$ cat src/rtl/uart_matrix_loader_pkg.sv
// Shared types and helpers for the UART matrix loader.
// The top-level build option UART_LOADER_TIMEOUT_EN lives in uart_matrix_loader.sv.
package matrix_loader_pkg;

  // Frame fill sequence: matrix A, then matrix B, then hand-off to the multiplier.
  typedef enum logic [1:0] {
    LOAD_A = 2'd0,
    LOAD_B = 2'd1,
    COMMIT = 2'd2
  } state_e;

  // Default geometry: 4x4 matrices of bytes, 64k-cycle inter-byte gap limit.
  localparam int DEFAULT_DIM            = 4;
  localparam int DEFAULT_ELEM_W         = 8;
  localparam int DEFAULT_TIMEOUT_CYCLES = 65536;

  // Bytes per element.
  function automatic int bpe_of(input int elem_w);
    return elem_w / 8;
  endfunction

  // Elements per matrix.
  function automatic int n_elem_of(input int dim);
    return dim * dim;
  endfunction

  // Flat bit offset of element idx; element 0 sits at the MSBs (row-major).
  function automatic int elem_lsb(input int idx, input int n_elem, input int elem_w);
    return (n_elem - 1 - idx) * elem_w;
  endfunction

endpackage

$ cat src/rtl/uart_matrix_loader_packer.sv
// byte_elem_packer: assembles ELEM_W-bit elements from an MSB-first byte stream.
// o_elem/o_elem_valid are combinational from the completing byte, so the parent
// can store the element on the same edge that the last byte is accepted.
module byte_elem_packer
  import matrix_loader_pkg::*;
#(
  parameter int ELEM_W = DEFAULT_ELEM_W
) (
  input  logic              i_clk,
  input  logic              i_reset,
  input  logic [7:0]        i_byte,
  input  logic              i_valid,
  input  logic              i_flush,
  output logic [ELEM_W-1:0] o_elem,
  output logic              o_elem_valid
);

  localparam int BPE   = bpe_of(ELEM_W);
  localparam int IDX_W = (BPE > 1) ? $clog2(BPE) : 1;

  logic [ELEM_W-1:0] shift_q, shift_d;
  logic [IDX_W-1:0]  byte_idx_q, byte_idx_d;
  logic              last_byte;

  // Earlier bytes move up one byte lane; the incoming byte fills the LSBs.
  assign o_elem    = (shift_q << 8) | ELEM_W'(i_byte);
  assign last_byte = (byte_idx_q == IDX_W'(BPE - 1));

  // Next-state for the assembler: flush wins over an incoming byte.
  always_comb begin
    // NOTE: every always_comb output gets a default first so no path can infer a latch.
    shift_d      = shift_q;
    byte_idx_d   = byte_idx_q;
    o_elem_valid = 1'b0;
    if (i_flush) begin
      shift_d    = '0;
      byte_idx_d = '0;
    end else if (i_valid) begin
      if (last_byte) begin
        o_elem_valid = 1'b1;
        shift_d      = '0;
        byte_idx_d   = '0;
      end else begin
        shift_d    = o_elem;
        byte_idx_d = byte_idx_q + 1'b1;
      end
    end
  end

  // Assembler state registers.
  always_ff @(posedge i_clk or posedge i_reset) begin
    // NOTE: sequential state uses non-blocking assignments so all flops update together.
    if (i_reset) begin
      shift_q    <= '0;
      byte_idx_q <= '0;
    end else begin
      shift_q    <= shift_d;
      byte_idx_q <= byte_idx_d;
    end
  end

endmodule

$ cat src/rtl/uart_matrix_loader.sv
// uart_matrix_loader: packs a UART byte stream into matrices A and B, double-buffers
// them and hands complete frames to the systolic multiplier with a one-cycle o_start.
// Build option: define UART_LOADER_TIMEOUT_EN to discard partial frames after
// TIMEOUT_CYCLES idle cycles (o_frame_err pulses); otherwise o_frame_err is 0.
module uart_matrix_loader
  import matrix_loader_pkg::*;
#(
  parameter int DIM            = DEFAULT_DIM,
  parameter int ELEM_W         = DEFAULT_ELEM_W,
  parameter int TIMEOUT_CYCLES = DEFAULT_TIMEOUT_CYCLES
) (
  input  logic                               i_clk,
  input  logic                               i_reset,
  input  logic [7:0]                         i_data,
  input  logic                               i_data_valid,
  input  logic                               i_clear,
  input  logic                               i_mul_busy,
  output logic [DIM*DIM*ELEM_W-1:0]          o_mat_a,
  output logic [DIM*DIM*ELEM_W-1:0]          o_mat_b,
  output logic                               o_start,
  output logic [$clog2(2*DIM*DIM+1)-1:0]     o_level,
  output logic                               o_overrun,
  output logic                               o_frame_err
);

  localparam int N_ELEM = n_elem_of(DIM);
  localparam int MAT_W  = N_ELEM * ELEM_W;
  localparam int LVL_W  = $clog2(2 * N_ELEM + 1);
  localparam int EI_W   = $clog2(N_ELEM);

  // Elaboration-time parameter sanity checks.
  if (DIM < 2) begin : g_bad_dim
    $error("uart_matrix_loader: DIM must be at least 2");
  end
  if ((ELEM_W % 8) != 0 || ELEM_W < 8 || ELEM_W > 32) begin : g_bad_elem_w
    $error("uart_matrix_loader: ELEM_W must be a multiple of 8 in 8..32");
  end
  if (TIMEOUT_CYCLES < 2) begin : g_bad_timeout
    $error("uart_matrix_loader: TIMEOUT_CYCLES must be at least 2");
  end

  state_e            state_q, state_d;
  logic [EI_W-1:0]   elem_idx_q, elem_idx_d;
  logic [LVL_W-1:0]  level_q, level_d;
  logic [MAT_W-1:0]  work_a_q, work_a_d;
  logic [MAT_W-1:0]  work_b_q, work_b_d;
  logic [MAT_W-1:0]  mat_a_q, mat_a_d;
  logic [MAT_W-1:0]  mat_b_q, mat_b_d;
  logic              start_q, start_d;
  logic              overrun_q, overrun_d;

  logic              timeout;
  logic              flush;
  logic              byte_accept;
  logic [ELEM_W-1:0] elem;
  logic              elem_valid;
  logic              last_elem;

  // Bytes are only taken while filling; anything arriving in COMMIT is dropped.
  assign byte_accept = i_data_valid && (state_q != COMMIT);
  assign flush       = i_clear || timeout;
  assign last_elem   = (elem_idx_q == EI_W'(N_ELEM - 1));

  byte_elem_packer #(
    .ELEM_W (ELEM_W)
  ) u_packer (
    .i_clk        (i_clk),
    .i_reset      (i_reset),
    .i_byte       (i_data),
    .i_valid      (byte_accept),
    .i_flush      (flush),
    .o_elem       (elem),
    .o_elem_valid (elem_valid)
  );

`ifdef UART_LOADER_TIMEOUT_EN
  localparam int GAP_W = $clog2(TIMEOUT_CYCLES);

  logic [GAP_W-1:0] gap_q, gap_d;
  logic             frame_open_q, frame_open_d;
  logic             frame_err_q;
  logic             gap_run;

  // The gap counter only runs while a partially received frame is open.
  assign gap_run = (state_q != COMMIT) && frame_open_q;

  // Gap counter: restarts on every byte strobe and fires once on reaching the limit.
  always_comb begin
    gap_d        = gap_q;
    timeout      = 1'b0;
    frame_open_d = frame_open_q;
    if (i_clear || i_data_valid || !gap_run) begin
      gap_d = '0;
    end else if (gap_q == GAP_W'(TIMEOUT_CYCLES - 1)) begin
      gap_d   = '0;
      timeout = 1'b1;
    end else begin
      gap_d = gap_q + 1'b1;
    end
    if (i_clear || timeout || state_q == COMMIT) begin
      frame_open_d = 1'b0;
    end else if (byte_accept) begin
      frame_open_d = 1'b1;
    end
  end

  // Gap counter registers and the registered frame-error pulse.
  always_ff @(posedge i_clk or posedge i_reset) begin
    if (i_reset) begin
      gap_q        <= '0;
      frame_open_q <= 1'b0;
      frame_err_q  <= 1'b0;
    end else begin
      gap_q        <= gap_d;
      frame_open_q <= frame_open_d;
      frame_err_q  <= timeout;
    end
  end

  assign o_frame_err = frame_err_q;
`else
  assign timeout     = 1'b0;
  assign o_frame_err = 1'b0;
`endif

  // Frame FSM next-state: fill A, fill B, then commit when the multiplier is free.
  always_comb begin
    state_d    = state_q;
    elem_idx_d = elem_idx_q;
    level_d    = level_q;
    work_a_d   = work_a_q;
    work_b_d   = work_b_q;
    mat_a_d    = mat_a_q;
    mat_b_d    = mat_b_q;
    start_d    = 1'b0;
    overrun_d  = overrun_q;
    if (flush) begin
      // Abort the frame in progress; committed matrices are kept.
      state_d    = LOAD_A;
      elem_idx_d = '0;
      level_d    = '0;
      if (i_clear) begin
        overrun_d = 1'b0;
      end
    end else begin
      case (state_q)
        LOAD_A: begin
          if (elem_valid) begin
            work_a_d[elem_lsb(int'(elem_idx_q), N_ELEM, ELEM_W) +: ELEM_W] = elem;
            level_d = level_q + 1'b1;
            if (last_elem) begin
              elem_idx_d = '0;
              state_d    = LOAD_B;
            end else begin
              elem_idx_d = elem_idx_q + 1'b1;
            end
          end
        end
        LOAD_B: begin
          if (elem_valid) begin
            work_b_d[elem_lsb(int'(elem_idx_q), N_ELEM, ELEM_W) +: ELEM_W] = elem;
            level_d = level_q + 1'b1;
            if (last_elem) begin
              elem_idx_d = '0;
              state_d    = COMMIT;
            end else begin
              elem_idx_d = elem_idx_q + 1'b1;
            end
          end
        end
        COMMIT: begin
          if (!i_mul_busy) begin
            mat_a_d = work_a_q;
            mat_b_d = work_b_q;
            start_d = 1'b1;
            level_d = '0;
            state_d = LOAD_A;
          end else if (i_data_valid) begin
            overrun_d = 1'b1;
          end
        end
        default: begin
          state_d    = LOAD_A;
          elem_idx_d = '0;
          level_d    = '0;
        end
      endcase
    end
  end

  // FSM, buffers and registered outputs.
  always_ff @(posedge i_clk or posedge i_reset) begin
    if (i_reset) begin
      // NOTE: the wide working and committed buffers are reset too, so o_mat_a/o_mat_b
      // read as zero after reset rather than as stale data.
      state_q    <= LOAD_A;
      elem_idx_q <= '0;
      level_q    <= '0;
      work_a_q   <= '0;
      work_b_q   <= '0;
      mat_a_q    <= '0;
      mat_b_q    <= '0;
      start_q    <= 1'b0;
      overrun_q  <= 1'b0;
    end else begin
      state_q    <= state_d;
      elem_idx_q <= elem_idx_d;
      level_q    <= level_d;
      work_a_q   <= work_a_d;
      work_b_q   <= work_b_d;
      mat_a_q    <= mat_a_d;
      mat_b_q    <= mat_b_d;
      start_q    <= start_d;
      overrun_q  <= overrun_d;
    end
  end

  assign o_mat_a   = mat_a_q;
  assign o_mat_b   = mat_b_q;
  assign o_start   = start_q;
  assign o_level   = level_q;
  assign o_overrun = overrun_q;

endmodule
$ cat config.mk
export PLATFORM = ihp-sg13g2
export DESIGN_NAME = uart_matrix_loader
export DESIGN_NICKNAME = d
export VERILOG_FILES = /design/src/rtl/uart_matrix_loader_pkg.sv /design/src/rtl/uart_matrix_loader_packer.sv /design/src/rtl/uart_matrix_loader.sv
export SDC_FILE = /design/constraint.sdc
export NUM_CORES = 1
export LEC_CHECK = 0
export BUFFER_PORTS_ARGS = -buffer_cell sg13g2_buf_2
export CAP_MARGIN = 40
export CORE_MARGIN = 24
export CORE_UTILIZATION = 25
export DETAILED_ROUTE_END_ITERATION = 10
export SKIP_CTS_REPAIR_TIMING = 1
export SLEW_MARGIN = 20
export SYNTH_ARGS = -nofsm -noshare
export SYNTH_HDL_FRONTEND = slang
export SYNTH_SLANG_ARGS = --single-unit
$ cat constraint.sdc
create_clock -name i_clk -period 23.3 [get_ports i_clk]
set_input_delay 4.66 -clock i_clk [delete_from_list [all_inputs] [get_ports i_clk]]
set_output_delay 4.66 -clock i_clk [all_outputs]
set_load 0.01 [all_outputs]
* Yosys cells after proc, flatten, opt, wreduce, memory -nomap -nowiden
Cells that the tools add are included. Widths: inputs -> output; s select.
Word-level totals: bits in writable memories 0, memories kept 0, bits of input ports 13, latch bits 0, register bits after elaboration 527, ROM bits 0
Cells by class: shifts and indexed selects 2, divide/modulo/power cells 0, $lt $le $gt $ge 0, equality and inequality tests 11, bitwise operators 2, add/subtract/negate cells 5, reduce and logical (&&, ||, !) cells 14, $mul 0, multiplexer cells 30
Operator list (count):
- $bwmux 128 | 2
- $shift 8x33->128 const A | 1
- $shiftx 8x33->128 | 1
- $neg 8->33 | 1
- $mux 6 | 3
- $ne 3x3->1 const B | 5
- $mux 1 | 13
- $mux 2 | 6
- $mux 4 | 3
- $pmux 6 s2 | 1
- $reduce_and 3->1 | 4
- $pmux 4 s2 | 1
- $reduce_bool 2->1 | 4
- $add 6x1->6 const B | 1
- $pmux 2 s3 | 1
- $reduce_and 5->1 | 1
- $sub 4x4->5 const A | 1
- $add 4x1->4 const B | 1
- $eq 4x4->1 const B | 1
- $ne 2x2->1 const B | 2
- $reduce_and 2->1 | 2
- $ne 3x1->1 const B | 1
- $eq 2x1->1 const B | 1
- $eq 2x2->1 const B | 1
- 5 further kinds | 6

* Logic depth before layout (Yosys ltp)
Gate-level depths: netlist of the first run.
depth in word-level cells 7, depth in mapped cells 7

* Hierarchy
A second synthesis of the first run with hierarchy kept.
Unflattened totals: cells, all modules 1280, area, all modules 38048.0 µm²
By module, submodules not included:
- uart_matrix_loader | seq. area each 25768.1 µm², area each 37977.2 µm², cells each 1271, times used 1
- byte_elem_packer | seq. area each 0.0 µm², area each 70.8 µm², cells each 9, times used 1

* Worst setup path before layout of the first run
OpenSTA, ideal clock, no wires.
path kind input-to-reg, start point input i_clear, end point register work_a_q[16], data required time 23.178 ns, arrival 5.396 ns, buffers on the path 2, cell stages on the path 6, slack 17.781 ns, cell sequence buf_8 > nor3_2 > nand3_1 > nor2_2 > buf_8 > mux2_1
Between the ends: word-level cells in the longest chain between the ends 2, elaborated cells on any way between the ends 3
RTL lines:
- from (decl) | RTL line uart_matrix_loader.sv:16 | input logic i_clear,
- $mux 1 / $not 1->1 (equally long branches)
- $reduce_and 3->1 (no line) (*)
- to (signal assigned) | RTL line uart_matrix_loader.sv:209 | work_a_q <= work_a_d;
- to (decl) | RTL line uart_matrix_loader.sv:45 | logic [MAT_W-1:0] work_a_q, work_a_d;
Every way passes the cells marked *; elsewhere a longest branch is shown, timed or not. A chain may end at the register's enable or synchronous reset.

==> flow_summary_export.csv, run 1 <==
group,metric,value,unit
global_route,grt-ovfl-total,0,
outcome,violations,"max-fanout violations",
outcome,status,"complete, but fails checks",
clock_network,cts_tree,"done",
route,ant_nets,0,
floorplan,chipHeight,435.6,um
global_route,grt.total_usage,5.565,%
sta,finalSetupViolations,0,
worst_setup_path,crit_type,"in -> async",
sta,finClkSkew,0.008551,ns
clock_network,cts_buffer_depth,3,
global_route,busiest_layer,"Metal2",
yosys,synth.distinct_cells,35,
global_route,grt.metal4_usage,0.008756,%
place,post_dp_cell_area,39990,sq um
yosys,yosysSeqAreaShare,68.60,%
global_route,grt_pass1_wl,116.3,mm
floorplan,dieArea,189800,sq um
worst_setup_path,worstPathArrival,6.46,ns
final_layout,fin_util,30.02,%
sta,fin_crit,6.300,ns
worst_setup_path,crit_top_cell,"buf_1",
sta,tns,0,ns
place,gp_congestion,0.5464,
sta,max_slew_margin,62.43,%
clock_network,path_clk_slew,0.02,ns
power_and_ir_drop,finalPower,2192,uW
route,dr_wl_metal4,322,um
global_route,grt_max_degree,17,
yosys,synthMostInstantiatedCell,"dfrbpq_1",
floorplan,tapCellCount,0,
sta,fmax,158.7,MHz
final_layout,postLayoutCellArea,44390,sq um
yosys,yosysWarnings,1,
clock_network,cts_sinks,526,
clock_network,cts-htree-levels,4,
power_and_ir_drop,p_per_area,49.38,nW/um^2
worst_setup_path,crit_slowest_cell,"buf_1",
place,port_buffers,276,
worst_setup_path,cp-end-kind,"async pin",
yosys,syn_nets,1301,
worst_setup_path,cp_max_fo,8,
final_layout,drive_above_1_share,22.36,%
global_route,antenna_found_initial,0,
global_route,gr-usage-metal3,9.532,%
place,place_hpwl,62.31,mm
route,drt_iter0_markers,452,
route,drt-vias-per-instance,6.523,
worst_setup_path,r2r_slack,21.26,ns
yosys,yosys.area.top_type,"dfrbpq_1",
route,dr.pass1.iters,4,
sta,drv_fanout,1,
power_and_ir_drop,p_leak,6.825,uW
yosys,syn_area,37570,sq um
final_layout,num-nets-final,1722,
route,route.detailed.drc,0,
floorplan,ioPinCount,278,
yosys,synth_area_leaders,"dfrbpq_1 (69%), mux2_1 (24%), buf_4 (1.2%)",
floorplan,initial_core_util,25.40,%
global_route,grt.metal2_usage,13.02,%
floorplan,rows,101,
worst_setup_path,required,23.46,ns
route,wl_metal3,38.29,mm
sta,tightestPinTransition,0.9420,ns
final_layout,diodes,0,
worst_setup_path,start_kind,"primary input",
clock_network,numCtsBuffers,83,
yosys,ys.flop_type,"dfrbpq_1",
flow_run,cap_violations,0,
sta,hold_viol_final,0,
global_route,grt_pass1_vias,12810,
clock_network,clkLatencyLatePin,0.34,ns
route,vias,11230,
worst_setup_path,max_stage_delay,0.28,ns
yosys,syn_inst,1288,
floorplan,coreArea,147900,sq um
sta,finalCritPeriodShare,27.04,%
power_and_ir_drop,peakVddDrop,604.0,uV
sta,rsz0062_at_grt,"false",
yosys,yosysTopAreaCellShare,68.60,%
hold_path,hold_path.class,"reg -> reg",
route,wl_metal2,43.05,mm
yosys,synth_seq_cells,526,
worst_setup_path,crit_chain,"buf_2 > inv_1 > buf_1 > buf_1 > buf_1 > buf_1 > buf_1 > buf_1 > buf_1",
floorplan,fp.dieW,435.6,um
final_layout,areaGrowthSynthToFinish,18.18,%
route,routedWlPerCell,47.42,um
sta,slew_violations,0,
clock_network,clockRootBuffer,"buf_16",
yosys,synth_top_cells_by_count,"dfrbpq_1 (526), mux2_1 (502), buf_2 (40)",
sta,holdWs,0.2810,ns
route,wirelength,81.66,mm
yosys,postSynthAreaPerCell,29.17,sq um
## critical path: cells and delay by family
family | cells | cell delay [ns]
buf+inv | 9 | 1.80
## report_power, final
part,switching (uW),internal [uW]
Sequential,7.39,1250
Clock,288,604
Combinational,25.1,13.7
Total,320,1870
## cells in the final DEF, fill, tap and decap left out, types with 2 or more instances in the layout
cell type | synthesis | routed
inv_2 | 2 | 3
buf_2 | 40 | 276
nand4_1 | 5 | 5
inv_1 | 5 | 5
or2_2 | 2 | 2
buf_16 | 1 | 97
nor4_1 | 2 | 2
nand3b_1 | 3 | 3
and3_1 | 4 | 4
or2_1 | 5 | 5
or4_1 | 2 | 2
nor2_1 | 27 | 27
and2_1 | 15 | 15
nand2_1 | 23 | 23
or3_1 | 2 | 2
nor3_1 | 4 | 4
o21ai_1 | 14 | 14
nor2_2 | 5 | 5
nor2b_1 | 2 | 2
xor2_1 | 4 | 4
dfrbpq_1 | 526 | 526
buf_1 | 17 | 164
nand3_1 | 10 | 10
nand2b_1 | 8 | 8
mux2_1 | 502 | 502
a21oi_1 | 6 | 6
## worst paths after layout
path / startpoint / end / depth (start not counted)
hold reg to reg: work_b_q[83] / work_b_q[83] / 2
min in group asynchronous: i_reset / work_b_q[86] / 2
setup / recovery: i_reset / work_a_q[36] / 9
max in group i_clk: i_clear / o_mat_b[33] / 8
hold / removal: work_b_q[83] / work_b_q[83] / 2
setup reg to reg: state_q[0] / o_mat_b[33] / 8
## state kept, by name (all words and copies together), names as in the netlist
register / cells
o_start: 1
o_overrun: 1
elem_idx_q: 4
work_a_q: 128
o_level: 6
work_b_q: 128
o_mat_a: 128
o_mat_b: 128
state_q: 2
## per-layer routing
layer	share of wire, %	vias to the layer above
Metal2	53	5392
Metal4	0.39	2
Metal3	47	65
Metal5	0.0012	-
Metal1	-	5773
## cell type report
| type | instances | area (sq um) |
|---|---|---|
| Inverter | 7 | 41.73 |
| Clock buffer | 97 | 4400 |
| Timing Repair Buffer | 440 | 3694 |
| Tie cell | 1 | 7.258 |
| Clock inverter | 1 | 7.258 |
| Multi-Input combinational cell | 650 | 10480 |
| Fill cell | 9220 | 103500 |
| Sequential cell | 526 | 25770 |
## cells by family after synthesis
| family | Yosys count | synth area share (%) |
|---|---|---|
| DFF | 526 | 68.60 |
| other | 1 | 0.01932 |
| buffers and inverters | 111 | 3.497 |
| muxes | 502 | 24.25 |
| and+or+nand+nor | 122 | 2.937 |
| xor gates and xnor gates | 5 | 0.1932 |
| AOI/OAI and AO/OA | 21 | 0.5119 |
## through the flow
| step | setup slack (ns) | cells |
|---|---|---|
| after global placement | 16.67 | 1624 |
| final | 17.00 | 1722 |
| after floorplan | 9.601 | 1288 |
| after CTS | 16.99 | 1722 |
| after global routing | 16.84 | 1722 |
| after detailed placement | 16.59 | 1624 |
Power figures use the tool's default switching activity.
==> run 2: changes to the inputs <==
==> constraint.sdc (replaced) <==
create_clock -name i_clk -period 5.25 [get_ports i_clk]
set_input_delay 1.05 -clock i_clk [delete_from_list [all_inputs] [get_ports i_clk]]
set_output_delay 1.05 -clock i_clk [all_outputs]
set_load 0.01 [all_outputs]
==> flow_summary_export.csv, run 2 (synthesis gave the netlist of run 1 again) <==
group,metric,value,unit
clock_network,cts-htree-levels,4,
worst_setup_path,path_buf_inv,5,
sta,tns,0,ns
sta,hold_viol_final,0,
place,place_hpwl,62.89,mm
floorplan,fp.dieW,435.6,um
power_and_ir_drop,intPower,8279,uW
global_route,antenna_found_initial,0,
worst_setup_path,worstPathArrival,2.60,ns
global_route,grt_pass1_wl,116.1,mm
power_and_ir_drop,sw_frac_of_total,14.62,%
worst_setup_path,max_stage_delay,0.31,ns
outcome,status,"complete, but fails checks",
final_layout,fin_cells,1724,
clock_network,numCtsBuffers,83,
clock_network,cts_buffer_depth,3,
worst_setup_path,crit_top_cell,"buf_1",
route,ant_nets,0,
floorplan,coreArea,147900,sq um
floorplan,dieArea,189800,sq um
final_layout,num-fill-cells,9204,
power_and_ir_drop,peakVddDrop,2281,uV
place,dpl.cell_count,1625,
sta,drv_fanout,1,
floorplan,chipHeight,435.6,um
sta,finClkSkew,0.05782,ns
sta,tightestPinTransition,0.8379,ns
final_layout,num-nets-final,1723,
clock_network,clkLatencyLatePin,0.36,ns
power_and_ir_drop,seq_power_share,57.4,%
sta,rsz0062_at_grt,"false",
flow_run,cap_violations,0,
route,wirelength,81.87,mm
route,routedWlPerCell,47.49,um
place,port_buffers,276,
hold_path,hold_path.class,"reg -> reg",
power_and_ir_drop,p_sw,1418,uW
sta,slew_violations,0,
sta,finalSetupViolations,0,
clock_network,path_clk_slew,0.03,ns
sta,fmax,414.3,MHz
sta,fin_crit,2.414,ns
worst_setup_path,required,5.44,ns
global_route,grt.total_usage,5.542,%
worst_setup_path,start_kind,"primary input",
worst_setup_path,crit_chain,"buf_2 > or3_1 > buf_1 > buf_1 > buf_1 > buf_1 > mux2_1",
route,route.detailed.drc,0,
worst_setup_path,crit_type,"in -> reg",
global_route,grt_pass1_vias,12800,
place,gp_congestion,0.5451,
worst_setup_path,cp_max_fo,8,
floorplan,initial_core_util,25.40,%
final_layout,layout_commonest_cell,"dfrbpq_1",
final_layout,areaGrowthSynthToFinish,18.23,%
clock_network,cts_sinks,526,
worst_setup_path,cpLargestDelayFamily,"buffers and inverters",
final_layout,drive_above_1_share,22.39,%
power_and_ir_drop,comb_power_share,1.8,%
outcome,violations,"max-fanout violations",
sta,finalCritPeriodShare,45.98,%
clock_network,clockRootBuffer,"buf_16",
worst_setup_path,cp-end-kind,"flop",
global_route,grt-ovfl-total,0,
route,drt-vias-per-instance,6.587,
power_and_ir_drop,p_leak,6.828,uW
clock_network,cts_tree,"done",
worst_setup_path,crit_slowest_cell,"buf_1",
floorplan,ioPinCount,278,
final_layout,mostFrequentLayoutCells,"dfrbpq_1 (526), mux2_1 (502), buf_2 (277), buf_1 (164), buf_16 (97)",
sta,max_slew_margin,66.58,%
final_layout,diodes,0,
route,dr.pass1.iters,4,
global_route,grt_max_degree,17,
route,drt_iter0_markers,435,
power_and_ir_drop,p_per_area,218.5,nW/um^2
floorplan,tapCellCount,0,
floorplan,rows,101,
route,vias,11360,
power_and_ir_drop,power_frac_clock,40.8,%
[run 2: power by group through the flow]
| stage | registers, uW | logic (uW) | clock network [uW] |
|---|---|---|---|
| 2_1_floorplan | 5630 | 116 | 0 |
| 3_3_place_gp | 5610 | 172 | 0 |
| 3_5_place_dp | 5610 | 178 | 0 |
| 4_1_cts | 5570 | 179 | 3990 |
| 5_1_grt | 5570 | 196 | 4160 |
| 6_report | 5570 | 175 | 3960 |
[run 2: layer usage]
metal,wire length [um],share of wire (%),up-vias,global-route usage [%]
Metal4,278,0.34,0,0
Metal3,39070,48,43,9.710
Metal1,-,-,5790,-
Metal5,0,0,-,0
Metal2,42530,52,5523,12.71
[run 2: final timing paths]
kind	cells after the start	slack, ns	from	endpoint
setup / recovery	7	2.84	i_clear	o_mat_b[5]
hold / removal	1	0.27	work_b_q[6]	o_mat_b[6]
setup reg to reg	7	3.24	state_q[1]	o_mat_a[103]
hold reg to reg	1	0.27	work_b_q[6]	o_mat_b[6]
max in group asynchronous	8	3.04	i_reset	o_mat_b[79]
min in group asynchronous	3	1.09	i_reset	o_mat_a[117]
[run 2: stage by stage]
step                      worst slack, ns  hold slack (ns)  cell area (sq um)  power (uW)  util [%]
after floorplan                     1.737           0.2623              37570        5744         -
after global placement              2.477           0.2737              40000        5782     27.05
after detailed placement            2.409           0.2779              40000        5792     27.05
after CTS                           2.812           0.2858              44410        9737     30.03
after global routing                2.688          0.08647              44410        9926     30.03
final                               2.836           0.2748              44410        9704     30.03
[run 2: cell type report]
cell class | instances | area (sq um) | share of cell area [%]
tie | 1 | 7.258 | 0.01634
timing repair buffer | 441 | 3703 | 8.338
clock buffer | 97 | 4400 | 9.907
multi-input combinational | 650 | 10480 | 23.59
sequential | 526 | 25770 | 58.02
inverter | 7 | 47.17 | 0.1062
clock inverter | 2 | 10.89 | 0.02451
==> run 3: changes to the inputs <==
==> constraint.sdc (replaced) <==
create_clock -name i_clk -period 2.08 [get_ports i_clk]
set_input_delay 0.416 -clock i_clk [delete_from_list [all_inputs] [get_ports i_clk]]
set_output_delay 0.416 -clock i_clk [all_outputs]
set_load 0.01 [all_outputs]
==> flow_summary_export.csv, run 3 (synthesis gave the netlist of run 1 again) <==
group,metric,value,unit
outcome,status,"complete, but fails checks",
outcome,violations,"max-fanout violations",
sta,max_slew_margin,78.84,%
global_route,grt-ovfl-total,0,
final_layout,drive_above_1_share,23.93,%
place,port_buffers,276,
sta,fmax,588.2,MHz
clock_network,cts_tree,"done",
final_layout,multi_input_area,10480,sq um
power_and_ir_drop,comb_power_share,1.9,%
sta,finClkSkew,0.02584,ns
place,gp_congestion,0.5458,
final_layout,diodes,0,
floorplan,rows,101,
final_layout,num-fill-cells,9222,
worst_setup_path,start_kind,"flop",
worst_setup_path,cpLargestDelayFamily,"buffers and inverters",
sta,tns,0,ns
clock_network,cts_buffer_depth,3,
route,dr_wl_metal4,575,um
sta,rsz0062_at_grt,"false",
clock_network,cts_sinks,526,
route,vias,11560,
clock_network,cts-htree-levels,4,
clock_network,numCtsBuffers,83,
worst_setup_path,path_buf_inv,3,
place,place_hpwl,63.28,mm
route,dr.pass1.iters,4,
clock_network,clockRootBuffer,"buf_16",
power_and_ir_drop,seq_power_share,57.4,%
final_layout,mostFrequentLayoutCells,"dfrbpq_1 (526), mux2_1 (502), buf_2 (303), buf_1 (171), buf_16 (97)",
route,wirelength,82.90,mm
global_route,grt.total_usage,5.629,%
clock_network,clkLatencyLatePin,0.35,ns
power_and_ir_drop,power_frac_clock,40.7,%
power_and_ir_drop,intPower,20910,uW
floorplan,dieArea,189800,sq um
sta,slew_violations,0,
route,drt-vias-per-instance,6.538,
power_and_ir_drop,p_sw,3572,uW
floorplan,initial_core_util,25.40,%
route,ant_nets,0,
worst_setup_path,cp-end-kind,"flop",
worst_setup_path,worstPathArrival,1.89,ns
worst_setup_path,required,2.27,ns
flow_run,cap_violations,0,
hold_path,hold_path.class,"reg -> reg",
clock_network,path_clk_slew,0.03,ns
final_layout,areaGrowthSynthToFinish,19.56,%
power_and_ir_drop,peakVddDrop,14280,uV
worst_setup_path,cp_max_fo,8,
power_and_ir_drop,p_per_area,545.2,nW/um^2
route,drt_iter0_markers,490,
floorplan,ioPinCount,278,
worst_setup_path,crit_top_cell,"buf_1",
floorplan,tapCellCount,0,
worst_setup_path,crit_slowest_cell,"nand3b_1",
worst_setup_path,max_stage_delay,0.31,ns
power_and_ir_drop,sw_frac_of_total,14.59,%
global_route,grt_pass1_vias,13000,
floorplan,coreArea,147900,sq um
sta,finalSetupViolations,0,
sta,fin_crit,1.700,ns
sta,tightestPinTransition,0.5305,ns
sta,finalCritPeriodShare,81.73,%
sta,hold_viol_final,0,
worst_setup_path,crit_type,"reg -> reg",
sta,drv_fanout,1,
power_and_ir_drop,finalPower,24490,uW
final_layout,layout_commonest_cell,"dfrbpq_1",
final_layout,num-nets-final,1767,
floorplan,chipHeight,435.6,um
route,wl_metal2,43.01,mm
final_layout,regArea,25770,sq um
route,routedWlPerCell,46.89,um
global_route,grt_pass1_wl,117.7,mm
global_route,antenna_found_initial,1,
route,route.detailed.drc,0,
global_route,grt_max_degree,17,
worst_setup_path,crit_chain,"buf_1 > nand3b_1 > nand3b_1 > buf_1 > buf_1 > o21ai_1",
route,wl_metal3,39.31,mm
power_and_ir_drop,p_leak,6.797,uW
floorplan,fp.dieW,435.6,um
## run 3: path summary, 6_finish.rpt
path                                    start  slack [ns]  depth (start not counted)           end
max in group asynchronous             i_reset        0.97                          5  work_a_q[85]
worst max-delay path            elem_idx_q[0]        0.38                          6  work_a_q[80]
min in group asynchronous             i_reset        0.47                          3  o_mat_b[117]
worst min register to register   work_b_q[83]        0.28                          2  work_b_q[83]
worst min-delay path             work_b_q[83]        0.28                          2  work_b_q[83]
worst max register to register  elem_idx_q[0]        0.38                          6  work_a_q[80]
## run 3: power by group through the flow
stage	clock, uW	sequential [uW]	combinational, uW
after floorplan	0	14200	294
after global placement	0	14200	458
after detailed placement	0	14200	470
after CTS	10100	14100	474
after global routing	10500	14100	514
final	9970	14100	460
## run 3: final cells by class
| cell class | count | share of cell area [%] |
|---|---|---|
| Clock buffer | 97 | 9.797 |
| Clock inverter | 2 | 0.02424 |
| Inverter | 7 | 0.1212 |
| Multi-Input combinational cell | 650 | 23.33 |
| Sequential cell | 526 | 57.37 |
| Tie cell | 1 | 0.01616 |
| Timing Repair Buffer | 485 | 9.340 |
## run 3: per-layer routing
metal / vias to the layer above / part of all wire [%] / GRT usage (%)
Metal1: 5888 / - / -
Metal2: 5598 / 52 / 13.03
Metal3: 73 / 47 / 9.758
Metal4: 0 / 0.69 / 0.002189
Metal5: - / 0 / 0
## run 3: through the flow
step	std cells	setup WS (ns)	hold slack (ns)	util, %	area [sq um]
after global placement	1668	0.1397	0.2731	27.38	40490
after global routing	1768	0.2260	0.1602	30.37	44910
final	1768	0.3799	0.2805	30.37	44910
after CTS	1768	0.4075	0.2428	30.37	44910
after detailed placement	1669	0.08970	0.2757	27.39	40500
after floorplan	1288	0.3012	0.2623	-	37580
## run 3: worst reg2reg max path, stage delays in order (launching register included)
cell	delay, ns
dfrbpq_1	0.25
buf_1	0.19
nand3b_1	0.31
nand3b_1	0.24
buf_1	0.26
buf_1	0.18
o21ai_1	0.12
